===== src/rtl/rr_arb8_2x.sv =====
`default_nettype none
// +--------------------------------------------------------------------------+
// | rr_arb8_2x : 8-way round-robin arbiter driving dec3x8_2x A2..A0 / EN,     |
// |              one-cycle EN-low gap between grants.                        |
// | Optional hold timeout enabled by macro ARB_HOLD_TIMEOUT_EN.              |
// | Rev 1.0                                                                  |
// +--------------------------------------------------------------------------+
module rr_arb8_2x #(
  parameter int unsigned HOLD_MAX = 16
) (
  input  logic       CLK,
  input  logic       RSTB,
  input  logic [7:0] REQ,
  input  logic       DONE,
  output logic       A0,
  output logic       A1,
  output logic       A2,
  output logic       EN,
  output logic       TMO
);

  typedef enum logic [1:0] {
    ST_IDLE  = 2'd0,
    ST_GRANT = 2'd1,
    ST_GAP   = 2'd2
  } state_t;

  state_t     state;
  logic [2:0] ptr;
  logic [2:0] idx;
  logic       en;
  logic       tmo;
  logic [2:0] winner;
  logic       any_req;
  logic       timeout;

  if (HOLD_MAX < 1 || HOLD_MAX > 255) begin : g_hold_range_check
    $error("rr_arb8_2x: HOLD_MAX must be within 1..255");
  end

`ifdef ARB_HOLD_TIMEOUT_EN
  logic [7:0] hold_cnt;

  // Counter holds the number of completed GRANT cycles minus one at each edge.
  assign timeout = (hold_cnt == 8'(HOLD_MAX - 1));

  always_ff @(posedge CLK) begin
    if (!RSTB) begin
      hold_cnt <= 8'd0;
    end else if (state != ST_GRANT) begin
      hold_cnt <= 8'd0;
    end else begin
      hold_cnt <= hold_cnt + 8'd1;
    end
  end
`else
  assign timeout = 1'b0;
`endif

  // First requester found scanning upward from ptr, wrapping mod 8.
  always_comb begin
    any_req = 1'b0;
    winner  = ptr;
    for (int k = 0; k < 8; k++) begin
      if (!any_req && REQ[ptr + 3'(k)]) begin
        any_req = 1'b1;
        winner  = ptr + 3'(k);
      end
    end
  end

  always_ff @(posedge CLK) begin
    if (!RSTB) begin
      state <= ST_IDLE;
      ptr   <= 3'd0;
      idx   <= 3'd0;
      en    <= 1'b0;
      tmo   <= 1'b0;
    end else begin
      tmo <= 1'b0;
      case (state)
        ST_IDLE, ST_GAP: begin
          if (any_req) begin
            idx   <= winner;
            en    <= 1'b1;
            state <= ST_GRANT;
          end else begin
            en    <= 1'b0;
            state <= ST_IDLE;
          end
        end
        ST_GRANT: begin
          if (DONE || !REQ[idx] || timeout) begin
            en    <= 1'b0;
            ptr   <= idx + 3'd1;
            state <= ST_GAP;
            tmo   <= !DONE && REQ[idx] && timeout;
          end
        end
        default: begin
          en    <= 1'b0;
          state <= ST_IDLE;
        end
      endcase
    end
  end

  assign A0  = idx[0];
  assign A1  = idx[1];
  assign A2  = idx[2];
  assign EN  = en;
  assign TMO = tmo;

endmodule
`default_nettype wire


===== config.mk =====
export PLATFORM = ihp-sg13g2
export DESIGN_NAME = rr_arb8_2x
export DESIGN_NICKNAME = d
export VERILOG_FILES = /design/src/rtl/rr_arb8_2x.sv
export SDC_FILE = /design/constraint.sdc
export NUM_CORES = 1
export LEC_CHECK = 0
export BUFFER_PORTS_ARGS = -buffer_cell sg13g2_buf_2
export CORE_UTILIZATION = 40
export CTS_CLUSTER_SIZE = 4
export DETAILED_ROUTE_END_ITERATION = 8
export SETUP_SLACK_MARGIN = 0.3
export SLEW_MARGIN = 10
export SYNTH_ARGS = -nofsm -noshare
export SYNTH_HDL_FRONTEND = slang
export SYNTH_SLANG_ARGS = --single-unit
export TNS_END_PERCENT = 20

===== constraint.sdc =====
create_clock -name CLK -period 1.65 [get_ports CLK]
set_input_delay 0.0825 -clock CLK [delete_from_list [all_inputs] [get_ports CLK]]
set_output_delay 0.0825 -clock CLK [all_outputs]
set_load 0.005 [all_outputs]

[After elaboration in Yosys (flattened, before gate mapping)]
Index checks and enable logic that the tools add are counted.
Cells by class
  $add $sub $neg: 8
  magnitude comparators: 9
  eq/ne operators: 3
  mux-type cells: 39
  reductions and logical operators: 20
Operators with widths (count)
  < comparator 3 x 4 -> 1 bit, second input constant: 9
  binary-select mux 1 bit (select 3 bit): 9
  2-to-1 mux 3 bit: 7
  2-to-1 mux 1 bit: 20
  adder 3 bit, second input constant: 4
  zero test 1 bit: 8
  logical AND 1 bit: 7
  adder 3 x 1 -> 3 bit, second input constant: 2
  adder 3 x 2 -> 3 bit, second input constant: 2
  case mux 2 bit (2 select lines): 1
  AND reduction 2 bit: 2
  == test 2 x 1 -> 1 bit, second input constant: 1
  == test 2 bit, second input constant: 1
  zero test 2 bit: 1
  2-to-1 mux 2 bit: 1
  != test 2 bit, second input constant: 1
  case mux 1 bit (2 select lines): 1
  OR reduction 2 bit: 1
  logical OR 1 bit: 1
Storage, ports and cells
  register bits: 9
  input bits: 11
  output and inout port bits: 5
  word-level logic and storage cells: 83

[Depth between registers and ports, before layout]
Gate-level depths: netlist of run 1.
  depth after elaboration: 26
  gate-level depth with buffers: 11
  mapped depth without buffers: 8

[Worst setup path after synthesis of run 1]
No wires, ideal clock.
  path type: reg2reg
  start point: register ptr[0]
  end point: register idx[1]
  library setup time: 121 ps
  arrival: 1472 ps
  setup slack: 56 ps
  stages on the path, launching flop included: 10
  path buffers: 1
  period minus slack after synthesis: 1594 ps
  path through: dfrbpq_1 -> buf_16 -> mux4_1 -> and2_1 -> or3_1 -> nor4_2 -> a21o_1 -> a221oi_1 -> or4_1 -> nand3_1
Between the ends
  longest elaborated chain between the ends: 25
  elaborated cells on any way between the ends: 53
  classes of those cells: 7 x add/sub; 31 x mux; 15 x reduce/logical
Ends and longest elaborated chain
  start: declaration: line 29  | logic [2:0] ptr;
  start signal: assignment: line 95  | ptr <= idx + 3'd1;
  branches (longest 25 deep; another with adder 3 x 1 -> 3 bit)
  end signal: assignment: line 84  | idx <= winner;
  end: declaration: line 30  | logic [2:0] idx;
Several ways; the timed one is not identified. The select of a mux whose other input is x is not followed.
A chain may end at the register's enable or synchronous reset.

[Final worst setup path of run 1]
Same ends and word-level chain as after synthesis.

==> out/summary.txt, run 1 <==
==================================================================================
Run status ..........................................................    completed
Clk slew on worst S/H paths .........................................        40 ps
Depth of the worst hold-timing path .................................            2
Ys flop type ........................................................     dfrbpq_1
Arrival time of the worst setup path ................................      1600 ps
Top cells by instance count after synthesis ......................... a21oi_1 (17), o21ai_1 (17), nand2_1 (14)
Total power consumption of the routed design ........................      1.18 mW
Power per Cell Area .................................................   403 nW/um2
Part of the Yosys area used for sequential elements .................        16.2%
Drt via density .....................................................         6.15
Number of rows in the core area .....................................           20
Post-detailed-routing wire length ...................................      5270 um
Cell leakage power ..................................................       197 nW
Count of boundary I/O pins ..........................................           16
Final Wtd Congestion ................................................        0.489
Area grow syn2layout ................................................        20.8%
Fill cell count .....................................................          360
Top cells by area in the synthesized netlist ........................ dfrbpq_1 (16%), mux4_1 (14%), mux2_1 (6.7%)
Endpoints failing hold ..............................................            0
End of the worst register-to-register path ..........................       idx[1]
CTS root buf ........................................................        buf_4
FF+latch count, synth ...............................................            8
Later-pin clock latency in the skew report ..........................       160 ps
Master of the slowest instance on the critical path .................     dfrbpq_2
Combinational power share ...........................................        59.7%
Chip Height .........................................................       113 um
Chip width ..........................................................       113 um
Antenna violations before repair ....................................            0
H-tree levels .......................................................            1
Wire length of the first global-routing pass ........................      8760 um
1st-iter DRT viols ..................................................          106
Area used by sequential logic in the layout .........................      397 um2
Delay contributed by the slowest stage of the critical path .........       210 ps
Total number of vias ................................................         1434
TritonCTS sink count ................................................            8
Cell area after synthesis ...........................................     2420 um2
Port-buffer cells ...................................................           14
Worst min-delay path endpoint .......................................     state[1]
All-Layer GR Usage ..................................................        6.03%
Final-report max-slew violation count ...............................            0
Slew headroom .......................................................        91.5%
Wirelength per Cell .................................................      22.6 um
Number of nets at the end of the flow ...............................          245
Worst-case setup slack after placement ..............................      9.81 ps
Yosys warns .........................................................            1
Pins over their fanout limit ........................................            0
Share of layout cells above drive strength 1 ........................        18.9%
Worst hold start ....................................................         RSTB
Core box area .......................................................     5840 um2
Worst Hold Class ....................................................       in2reg
Worst clock skew on the final layout ................................      2.92 ps
Top cell family by delay on the critical path ....................... compound AO/OA/AOI/OAI gates
Setup-failing EPs final .............................................            0
Worst supply voltage drop on vdd ....................................      3.28 mV
Starting Density ....................................................        41.4%
Remaining number of nets flagged by the antenna check after routing .            0
Unique cell type count in the Yosys netlist .........................           33
Sw frac .............................................................        35.1%
Path depth of the worst reg2reg path ................................           12
Net switching power .................................................       414 uW
Router iterations before antenna repair .............................            4
Highest net fanout along the worst path .............................            8
Die area ............................................................    12700 um2
Remaining DRCs ......................................................            0
Remaining global-route overflow .....................................            0
Cell count after placement ..........................................          216
Worst-case register-to-register setup slack .........................       100 ps
Transition time at the pin with the least slew margin ...............       213 ps
Largest net degree at the start of global routing ...................            9
Clock share of power ................................................        10.4%
Number of global-route vias before repair ...........................         1405
Critical path depth .................................................           12
Half-perimeter wire length of the detailed placement result .........      4160 um
Mean Syn Cell Area ..................................................     13.4 um2
Worst setup path class ..............................................      reg2reg
Share of power burned in registers ..................................        29.9%
Final Non-Filler Cells ..............................................          233
Share of the cycle needed by the critical path after routing ........        94.2%
Post-cts hold buffer count ..........................................            0
Minimum clock period ................................................      1550 ps
Number of well-tap cells placed .....................................            0
Setup repair after global routing missed its margin .................         true
Bufs on Longest Clock Path ..........................................            2
Clock tree from TritonCTS ...........................................         done
Max Cap Violations ..................................................            0
Required time at the endpoint of the critical path ..................      1690 ps
Ordered list of cells on the worst path ............................. buf_2 -> buf_8 -> buf_8 -> a21oi_2 -> o21ai_1 -> a21o_1 -> nor4_2 -> buf_2 -> a21oi_2 -> a221oi_1 -> or4_1 -> nand3_1
Largest area contributor in the synthesized netlist .................     dfrbpq_1
Post-Synthesis Cells ................................................          180
Antenna Diode Count .................................................            0
Startpoint of the most critical register-to-register path ...........       ptr[0]
CP Buf/Inv Count ....................................................            4
Area share of the largest cell type after synthesis .................        16.2%
Post-route worst setup slack ........................................      95.9 ps
Kind of capture point of the worst setup path .......................    flip-flop
Footprint of the multi-input gates ..................................     1790 um2
Number of CTS-inserted buffers ......................................            3
Fmax ................................................................      643 MHz
Startpoint kind of the worst setup timing path ......................    flip-flop
Cell-internal power .................................................       766 uW
==================================================================================
-- sequential cells by signal (all words and copies together) (netlist names) --
name	cells
idx	3
ptr	3
state	2
-- per-stage QoR --
stage | cell area [um2] | setup TNS (ps) | hold WS [ps] | utilization (%)
2_1_floorplan | 2500 | 0 | 169 | -
6_report | 2920 | 0 | 99.3 | 50.1
5_1_grt | 2920 | -36.5 | 100 | 50.1
3_5_place_dp | 2690 | 0 | 275 | 46.1
3_3_place_gp | 2690 | 0 | 278 | 46.1
4_1_cts | 2840 | 0 | 98.6 | 48.5
-- layout by cell type (no fill, tap or decap) --
cell	count
mux4_1	9
nor3_1	7
nand4_1	1
a21oi_2	3
tielo	1
buf_4	7
a21oi_1	15
nor2b_1	5
o21ai_1	17
buf_1	28
or4_1	2
nor2_2	1
a221oi_1	5
a21o_1	9
tiehi	8
nand2_2	2
and4_1	1
nor2_1	8
nand2b_1	4
dfrbpq_1	5
xnor2_1	3
and3_1	1
inv_1	10
buf_2	22
nand3_1	4
nor4_2	1
or2_1	1
buf_8	5
mux2_1	9
dfrbpq_2	3
xor2_1	2
nand3b_1	3
a22oi_1	4
or3_1	3
nand2_1	12
and2_1	12
-- cell families after synthesis --
family	after synthesis	share of synthesized area (%)
AND/OR/NAND/NOR	68	26.1
buffers and inverters	26	10.3
flip-flops	8	16.2
multiplexers	18	20.9
AO/OA/AOI/OAI	53	22.9
other	2	0.600
XOR/XNOR	5	3.00
-- what timing repair did --
action,in CTS,in global routing
endpoints found under the setup margin,4,7
resized for setup,8,8
setup buffers,7,6
pin swaps,8,12
-- cell type report --
cell class | count | share of cell area [%]
multi-input combinational | 144 | 61.0
inverter | 10 | 1.86
tie | 9 | 2.23
clock buffer | 4 | 1.74
sequential | 8 | 13.6
timing repair buffer | 58 | 19.5
-- metal layers --
layer   wire length, um  up-vias  global-route usage, %
Metal5                0        -                      0
Metal4              159        0                      0
Metal3             2300       30                   9.15
Metal2             2810      644                   15.8
Metal1                -      760                      -
-- worst max-delay path by stage --
stage               startpoint  endpoint  slack, ps
finish                  ptr[0]    idx[1]        100
global route            ptr[0]    idx[1]        -40
CTS                     ptr[0]    idx[1]        110
detailed placement      ptr[1]    idx[1]         10
global placement        ptr[1]    idx[1]         60
floorplan               ptr[0]    idx[1]        110
-- worst register-to-register path: cells and delay by family, from the launching register on --
family / cells / stage delay [ps]
AO/OA/AOI/OAI: 5 / 510
buffers and inverters: 4 / 370
flip-flops: 1 / 210
AND/OR/NAND/NOR: 3 / 340
-- power by group through the flow --
stage	clock network, mW	logic (mW)	registers [mW]
floorplan	0	0.526	0.331
global route	0.138	0.771	0.359
global placement	0	0.631	0.355
finish	0.122	0.705	0.353
CTS	0.126	0.663	0.356
detailed placement	0	0.633	0.357
Power figures use the tool's default switching activity.
==> run 2: changes to the inputs <==
==> constraint.sdc (replaced) <==
create_clock -name CLK -period 1.85 [get_ports CLK]
set_input_delay 0.0925 -clock CLK [delete_from_list [all_inputs] [get_ports CLK]]
set_output_delay 0.0925 -clock CLK [all_outputs]
set_load 0.005 [all_outputs]
==> out/summary.txt, run 2 (same netlist as run 1, synthesis figures left out) <==
==================================================================================
Minimum clock period ................................................      1600 ps
Area grow syn2layout ................................................        22.1%
Worst setup path class ..............................................      reg2reg
Die area ............................................................    12700 um2
Antenna Diode Count .................................................            0
Worst clock skew on the final layout ................................      2.17 ps
Remaining global-route overflow .....................................            0
Drt via density .....................................................         6.53
Final Non-Filler Cells ..............................................          240
Post-detailed-routing wire length ...................................      5580 um
Starting Density ....................................................        41.4%
Remaining DRCs ......................................................            0
Total number of vias ................................................         1566
Chip Height .........................................................       113 um
Count of boundary I/O pins ..........................................           16
Fin Hold WS .........................................................       113 ps
Bufs on Longest Clock Path ..........................................            2
Number of global-route vias before repair ...........................         1432
Startpoint kind of the worst setup timing path ......................    flip-flop
Fin Setup TNS .......................................................         0 ps
Power per Cell Area .................................................   363 nW/um2
TritonCTS sink count ................................................            8
Share of layout cells above drive strength 1 ........................        17.1%
Kind of capture point of the worst setup path .......................    flip-flop
Setup-failing EPs final .............................................            0
Highest net fanout along the worst path .............................            5
Fmax ................................................................      625 MHz
Post-route cell area ................................................     2960 um2
Core box area .......................................................     5840 um2
Final-report max-slew violation count ...............................            0
Setup repair after global routing missed its margin .................         true
Post-route worst setup slack ........................................       250 ps
Clk slew on worst S/H paths .........................................        40 ps
Port-buffer cells ...................................................           14
Share of the cycle needed by the critical path after routing ........        86.5%
Remaining number of nets flagged by the antenna check after routing .            0
Post-place instance area ............................................     2620 um2
Later-pin clock latency in the skew report ..........................       170 ps
Worst-case setup slack after placement ..............................       168 ps
Worst supply voltage drop on vdd ....................................      2.43 mV
Number of nets at the end of the flow ...............................          252
Transition time at the pin with the least slew margin ...............       203 ps
Clock tree from TritonCTS ...........................................         done
Max Cap Violations ..................................................            0
Number of rows in the core area .....................................           20
Required time at the endpoint of the critical path ..................      1900 ps
Cell leakage power ..................................................       195 nW
Largest net degree at the start of global routing ...................            9
Worst Hold Class ....................................................       in2reg
Slew headroom .......................................................        91.9%
Post-layout utilization of the core .................................        50.6%
All-Layer GR Usage ..................................................        6.16%
CTS root buf ........................................................        buf_4
Pins over their fanout limit ........................................            0
Final Wtd Congestion ................................................        0.481
Endpoints failing hold ..............................................            0
Fill cell count .....................................................          361
Number of well-tap cells placed .....................................            0
Wirelength per Cell .................................................      23.3 um
Cell count after placement ..........................................          211
Arrival time of the worst setup path ................................      1650 ps
Router iterations before antenna repair .............................            4
Half-perimeter wire length of the detailed placement result .........      4010 um
Highest-count cells in the layout ignoring fill and taps ............ buf_1 (38), buf_2 (22), o21ai_1 (17)
H-tree levels .......................................................            1
1st-iter DRT viols ..................................................          147
Wire length of the first global-routing pass ........................      8910 um
Most common cell after layout, fill and taps aside ..................        buf_1
Number of CTS-inserted buffers ......................................            3
Largest regs ........................................................ idx x3, ptr x3, state x2
Antenna violations before repair ....................................            0
Run status ..........................................................    completed
Chip width ..........................................................       113 um
Total power consumption of the routed design ........................      1.07 mW
==================================================================================
-- run 2: cell types whose count changed in the layout (fill, tap and decap cells not counted), moves of 2 or more --
| cell | previous run | this run |
|---|---|---|
| nand2_2 | 2 | 0 |
| buf_4 | 7 | 4 |
| nand2_1 | 12 | 14 |
| buf_1 | 28 | 38 |
-- run 2: layout make-up --
type	instances	area, um2	share of cell area, %
clock buffers	4	50.8	1.72
inverters	10	54.4	1.84
multi-input cells	144	1790	60.5
flip-flops and latches	8	397	13.4
tie cells	9	65.3	2.21
repair buffers	65	601	20.3
-- run 2: worst paths after layout --
kind | start | end | slack [ps] | depth (start not counted)
worst max-delay path | ptr[0] | idx[1] | 250 | 11
worst min-delay path | RSTB | state[1] | 110 | 2
worst max register to register | ptr[0] | idx[1] | 250 | 11
worst min register to register | idx[2] | idx[2] | 350 | 2
-- run 2: metal layers --
layer	wire, um	vias to the layer above	track usage (%)
Metal1	-	778	-
Metal2	2820	704	16.6
Metal3	2380	84	8.98
Metal4	387	0	0
Metal5	0	-	0
-- run 2: worst max-delay path, cell delays in order, from the launching register on --
cell      delay, ps
dfrbpq_2        240
buf_1           120
buf_1            90
xor2_1           60
a22oi_1         120
nand2_1         140
nor4_2          140
buf_2           140
a21oi_2          60
a221oi_1        190
or4_1           130
nand3_1          60
-- run 2: timing repair --
| action | in CTS | in global routing |
|---|---|---|
| setup endpoints to repair | 4 | 4 |
| hold buffers | 0 | 0 |
| pin swaps | 14 | 8 |
| gates resized for setup | 16 | 5 |
| setup buffers | 14 | 11 |
-- run 2: report_power, final --
| group | internal (mW) | total [mW] | switching, mW |
|---|---|---|---|
| Clock | 0.0654 | 0.108 | 0.0429 |
| Combinational | 0.342 | 0.650 | 0.308 |
| Sequential | 0.280 | 0.315 | 0.0356 |
==> run 3: changes to the inputs <==
==> constraint.sdc (replaced) <==
create_clock -name CLK -period 1.8 [get_ports CLK]
set_input_delay 0.09 -clock CLK [delete_from_list [all_inputs] [get_ports CLK]]
set_output_delay 0.09 -clock CLK [all_outputs]
set_load 0.005 [all_outputs]
==> out/summary.txt, run 3 (same netlist as run 1, synthesis figures left out) <==
==================================================================================
Count of boundary I/O pins ..........................................           16
Die area ............................................................    12700 um2
Number of nets at the end of the flow ...............................          244
Wl on Metal2 ........................................................      2820 um
Remaining number of nets flagged by the antenna check after routing .            0
Highest-count cells in the layout ignoring fill and taps ............ buf_1 (30), buf_2 (22), o21ai_1 (17)
Number of well-tap cells placed .....................................            0
Router iterations before antenna repair .............................            4
Arrival time of the worst setup path ................................      1630 ps
Share of layout cells above drive strength 1 ........................        17.2%
Share of the cycle needed by the critical path after routing ........        87.6%
Post-detailed-routing wire length ...................................      5450 um
Post-route worst setup slack ........................................       223 ps
Total number of vias ................................................         1492
Metal3 wire length ..................................................      2470 um
End of the worst register-to-register path ..........................       idx[1]
Port-buffer cells ...................................................           14
Final Non-Filler Cells ..............................................          232
Slew headroom .......................................................        91.8%
Master of the slowest instance on the critical path .................     dfrbpq_2
Depth of the worst hold-timing path .................................            2
Post-place instance area ............................................     2620 um2
Fmax ................................................................      634 MHz
Cell count after placement ..........................................          210
Worst-case setup slack after placement ..............................      99.6 ps
Startpoint of the most critical register-to-register path ...........       ptr[0]
CTS root buf ........................................................        buf_4
Critical Path Most Common Cell ......................................        or4_1
Transition time at the pin with the least slew margin ...............       205 ps
Startpoint kind of the worst setup timing path ......................    flip-flop
Wire length on Metal4 ...............................................       155 um
Most common cell after layout, fill and taps aside ..................        buf_1
Wire length of the first global-routing pass ........................      8830 um
Setup repair after global routing missed its margin .................         true
Total power consumption of the routed design ........................      1.07 mW
TritonCTS sink count ................................................            8
Largest net degree at the start of global routing ...................            9
Largest regs ........................................................ idx x3, ptr x3, state x2
Cell leakage power ..................................................       198 nW
Worst-case register-to-register setup slack .........................       220 ps
Post-route cell area ................................................     2880 um2
Ordered list of cells on the worst path ............................. buf_8 -> buf_1 -> mux4_1 -> mux2_1 -> or4_1 -> a21oi_1 -> a21o_1 -> a221oi_1 -> or4_1 -> nand3_1
Number of CTS-inserted buffers ......................................            3
Wirelength per Cell .................................................      23.5 um
Required time at the endpoint of the critical path ..................      1850 ps
Highest net fanout along the worst path .............................            8
Endpoints failing hold ..............................................            0
Remaining DRCs ......................................................            0
Final-report max-slew violation count ...............................            0
Clk slew on worst S/H paths .........................................        40 ps
Power per Cell Area .................................................   372 nW/um2
Setup-failing EPs final .............................................            0
Drt via density .....................................................         6.43
Remaining global-route overflow .....................................            0
Worst min-delay path endpoint .......................................     state[1]
Bufs on Longest Clock Path ..........................................            2
1st-iter DRT viols ..................................................          126
All-Layer GR Usage ..................................................        6.22%
Fin Setup TNS .......................................................         0 ps
Delay contributed by the slowest stage of the critical path .........       260 ps
Antenna Diode Count .................................................            0
Kind of capture point of the worst setup path .......................    flip-flop
Later-pin clock latency in the skew report ..........................       170 ps
Core box area .......................................................     5840 um2
Fin Hold WS .........................................................       108 ps
Worst setup path class ..............................................      reg2reg
Number of global-route vias before repair ...........................         1449
Number of rows in the core area .....................................           20
Half-perimeter wire length of the detailed placement result .........      4010 um
Area grow syn2layout ................................................        18.9%
Pins over their fanout limit ........................................            0
Antenna violations before repair ....................................            0
Worst Hold Class ....................................................       in2reg
Max Cap Violations ..................................................            0
Worst clock skew on the final layout ................................      2.93 ps
Path depth of the worst reg2reg path ................................           10
Worst supply voltage drop on vdd ....................................      6.19 mV
Post-layout utilization of the core .................................        49.3%
H-tree levels .......................................................            1
Starting Density ....................................................        41.4%
Chip width ..........................................................       113 um
Minimum clock period ................................................      1580 ps
Worst hold start ....................................................         RSTB
Clock tree from TritonCTS ...........................................         done
Final Wtd Congestion ................................................        0.478
Post-cts hold buffer count ..........................................            0
Run status ..........................................................    completed
Chip Height .........................................................       113 um
==================================================================================
## run 3: cell types whose count changed in the layout (fill, tap and decap cells not counted), sizes merged
cell / change
buf: -8
## run 3: layout make-up
| type | count | area, um2 |
|---|---|---|
| fillers | 358 | 2960 |
| inverters | 10 | 56.2 |
| flip-flops and latches | 8 | 397 |
| multi-input cells | 144 | 1770 |
| tie cells | 9 | 65.3 |
| repair buffers | 57 | 533 |
| clock buffers | 4 | 50.8 |
## run 3: power by group
part           internal (mW)  total (mW)  switching [mW]
logic                  0.333       0.627           0.293
registers              0.287       0.328          0.0407
clock network         0.0673       0.115          0.0472
total                  0.688        1.07           0.381
## run 3: worst max path at each step
stage | start | endpoint | cells past startpoint
final | ptr[0] | idx[1] | 10
after global routing | ptr[0] | idx[2] | 9
after floorplan | ptr[0] | idx[1] | 9
after CTS | ptr[0] | idx[1] | 9
after global placement | ptr[1] | idx[1] | 8
after detailed placement | ptr[2] | idx[1] | 9
## run 3: routing by layer
layer / vias to the layer above / track usage (%) / share of wire [%]
Metal3: 36 / 9.58 / 45
Metal2: 699 / 16.1 / 52
Metal4: 0 / 0 / 2.8
Metal1: 757 / - / -
Metal5: - / 0 / 0
## run 3: what timing repair did
| action | 4_1_cts | 5_1_grt |
|---|---|---|
| pin swaps | 12 | 9 |
| endpoints found under the setup margin | 4 | 4 |
| setup buffers | 12 | 6 |
| resized for setup | 15 | 3 |
## run 3: worst max-delay path: cells and delay by family (launching register included)
| kind | cells | cell delay, ps |
|---|---|---|
| AND/OR/NAND/NOR | 3 | 390 |
| multiplexers | 2 | 370 |
| flip-flops | 1 | 260 |
| AO/OA/AOI/OAI | 3 | 240 |
| buffers and inverters | 2 | 200 |
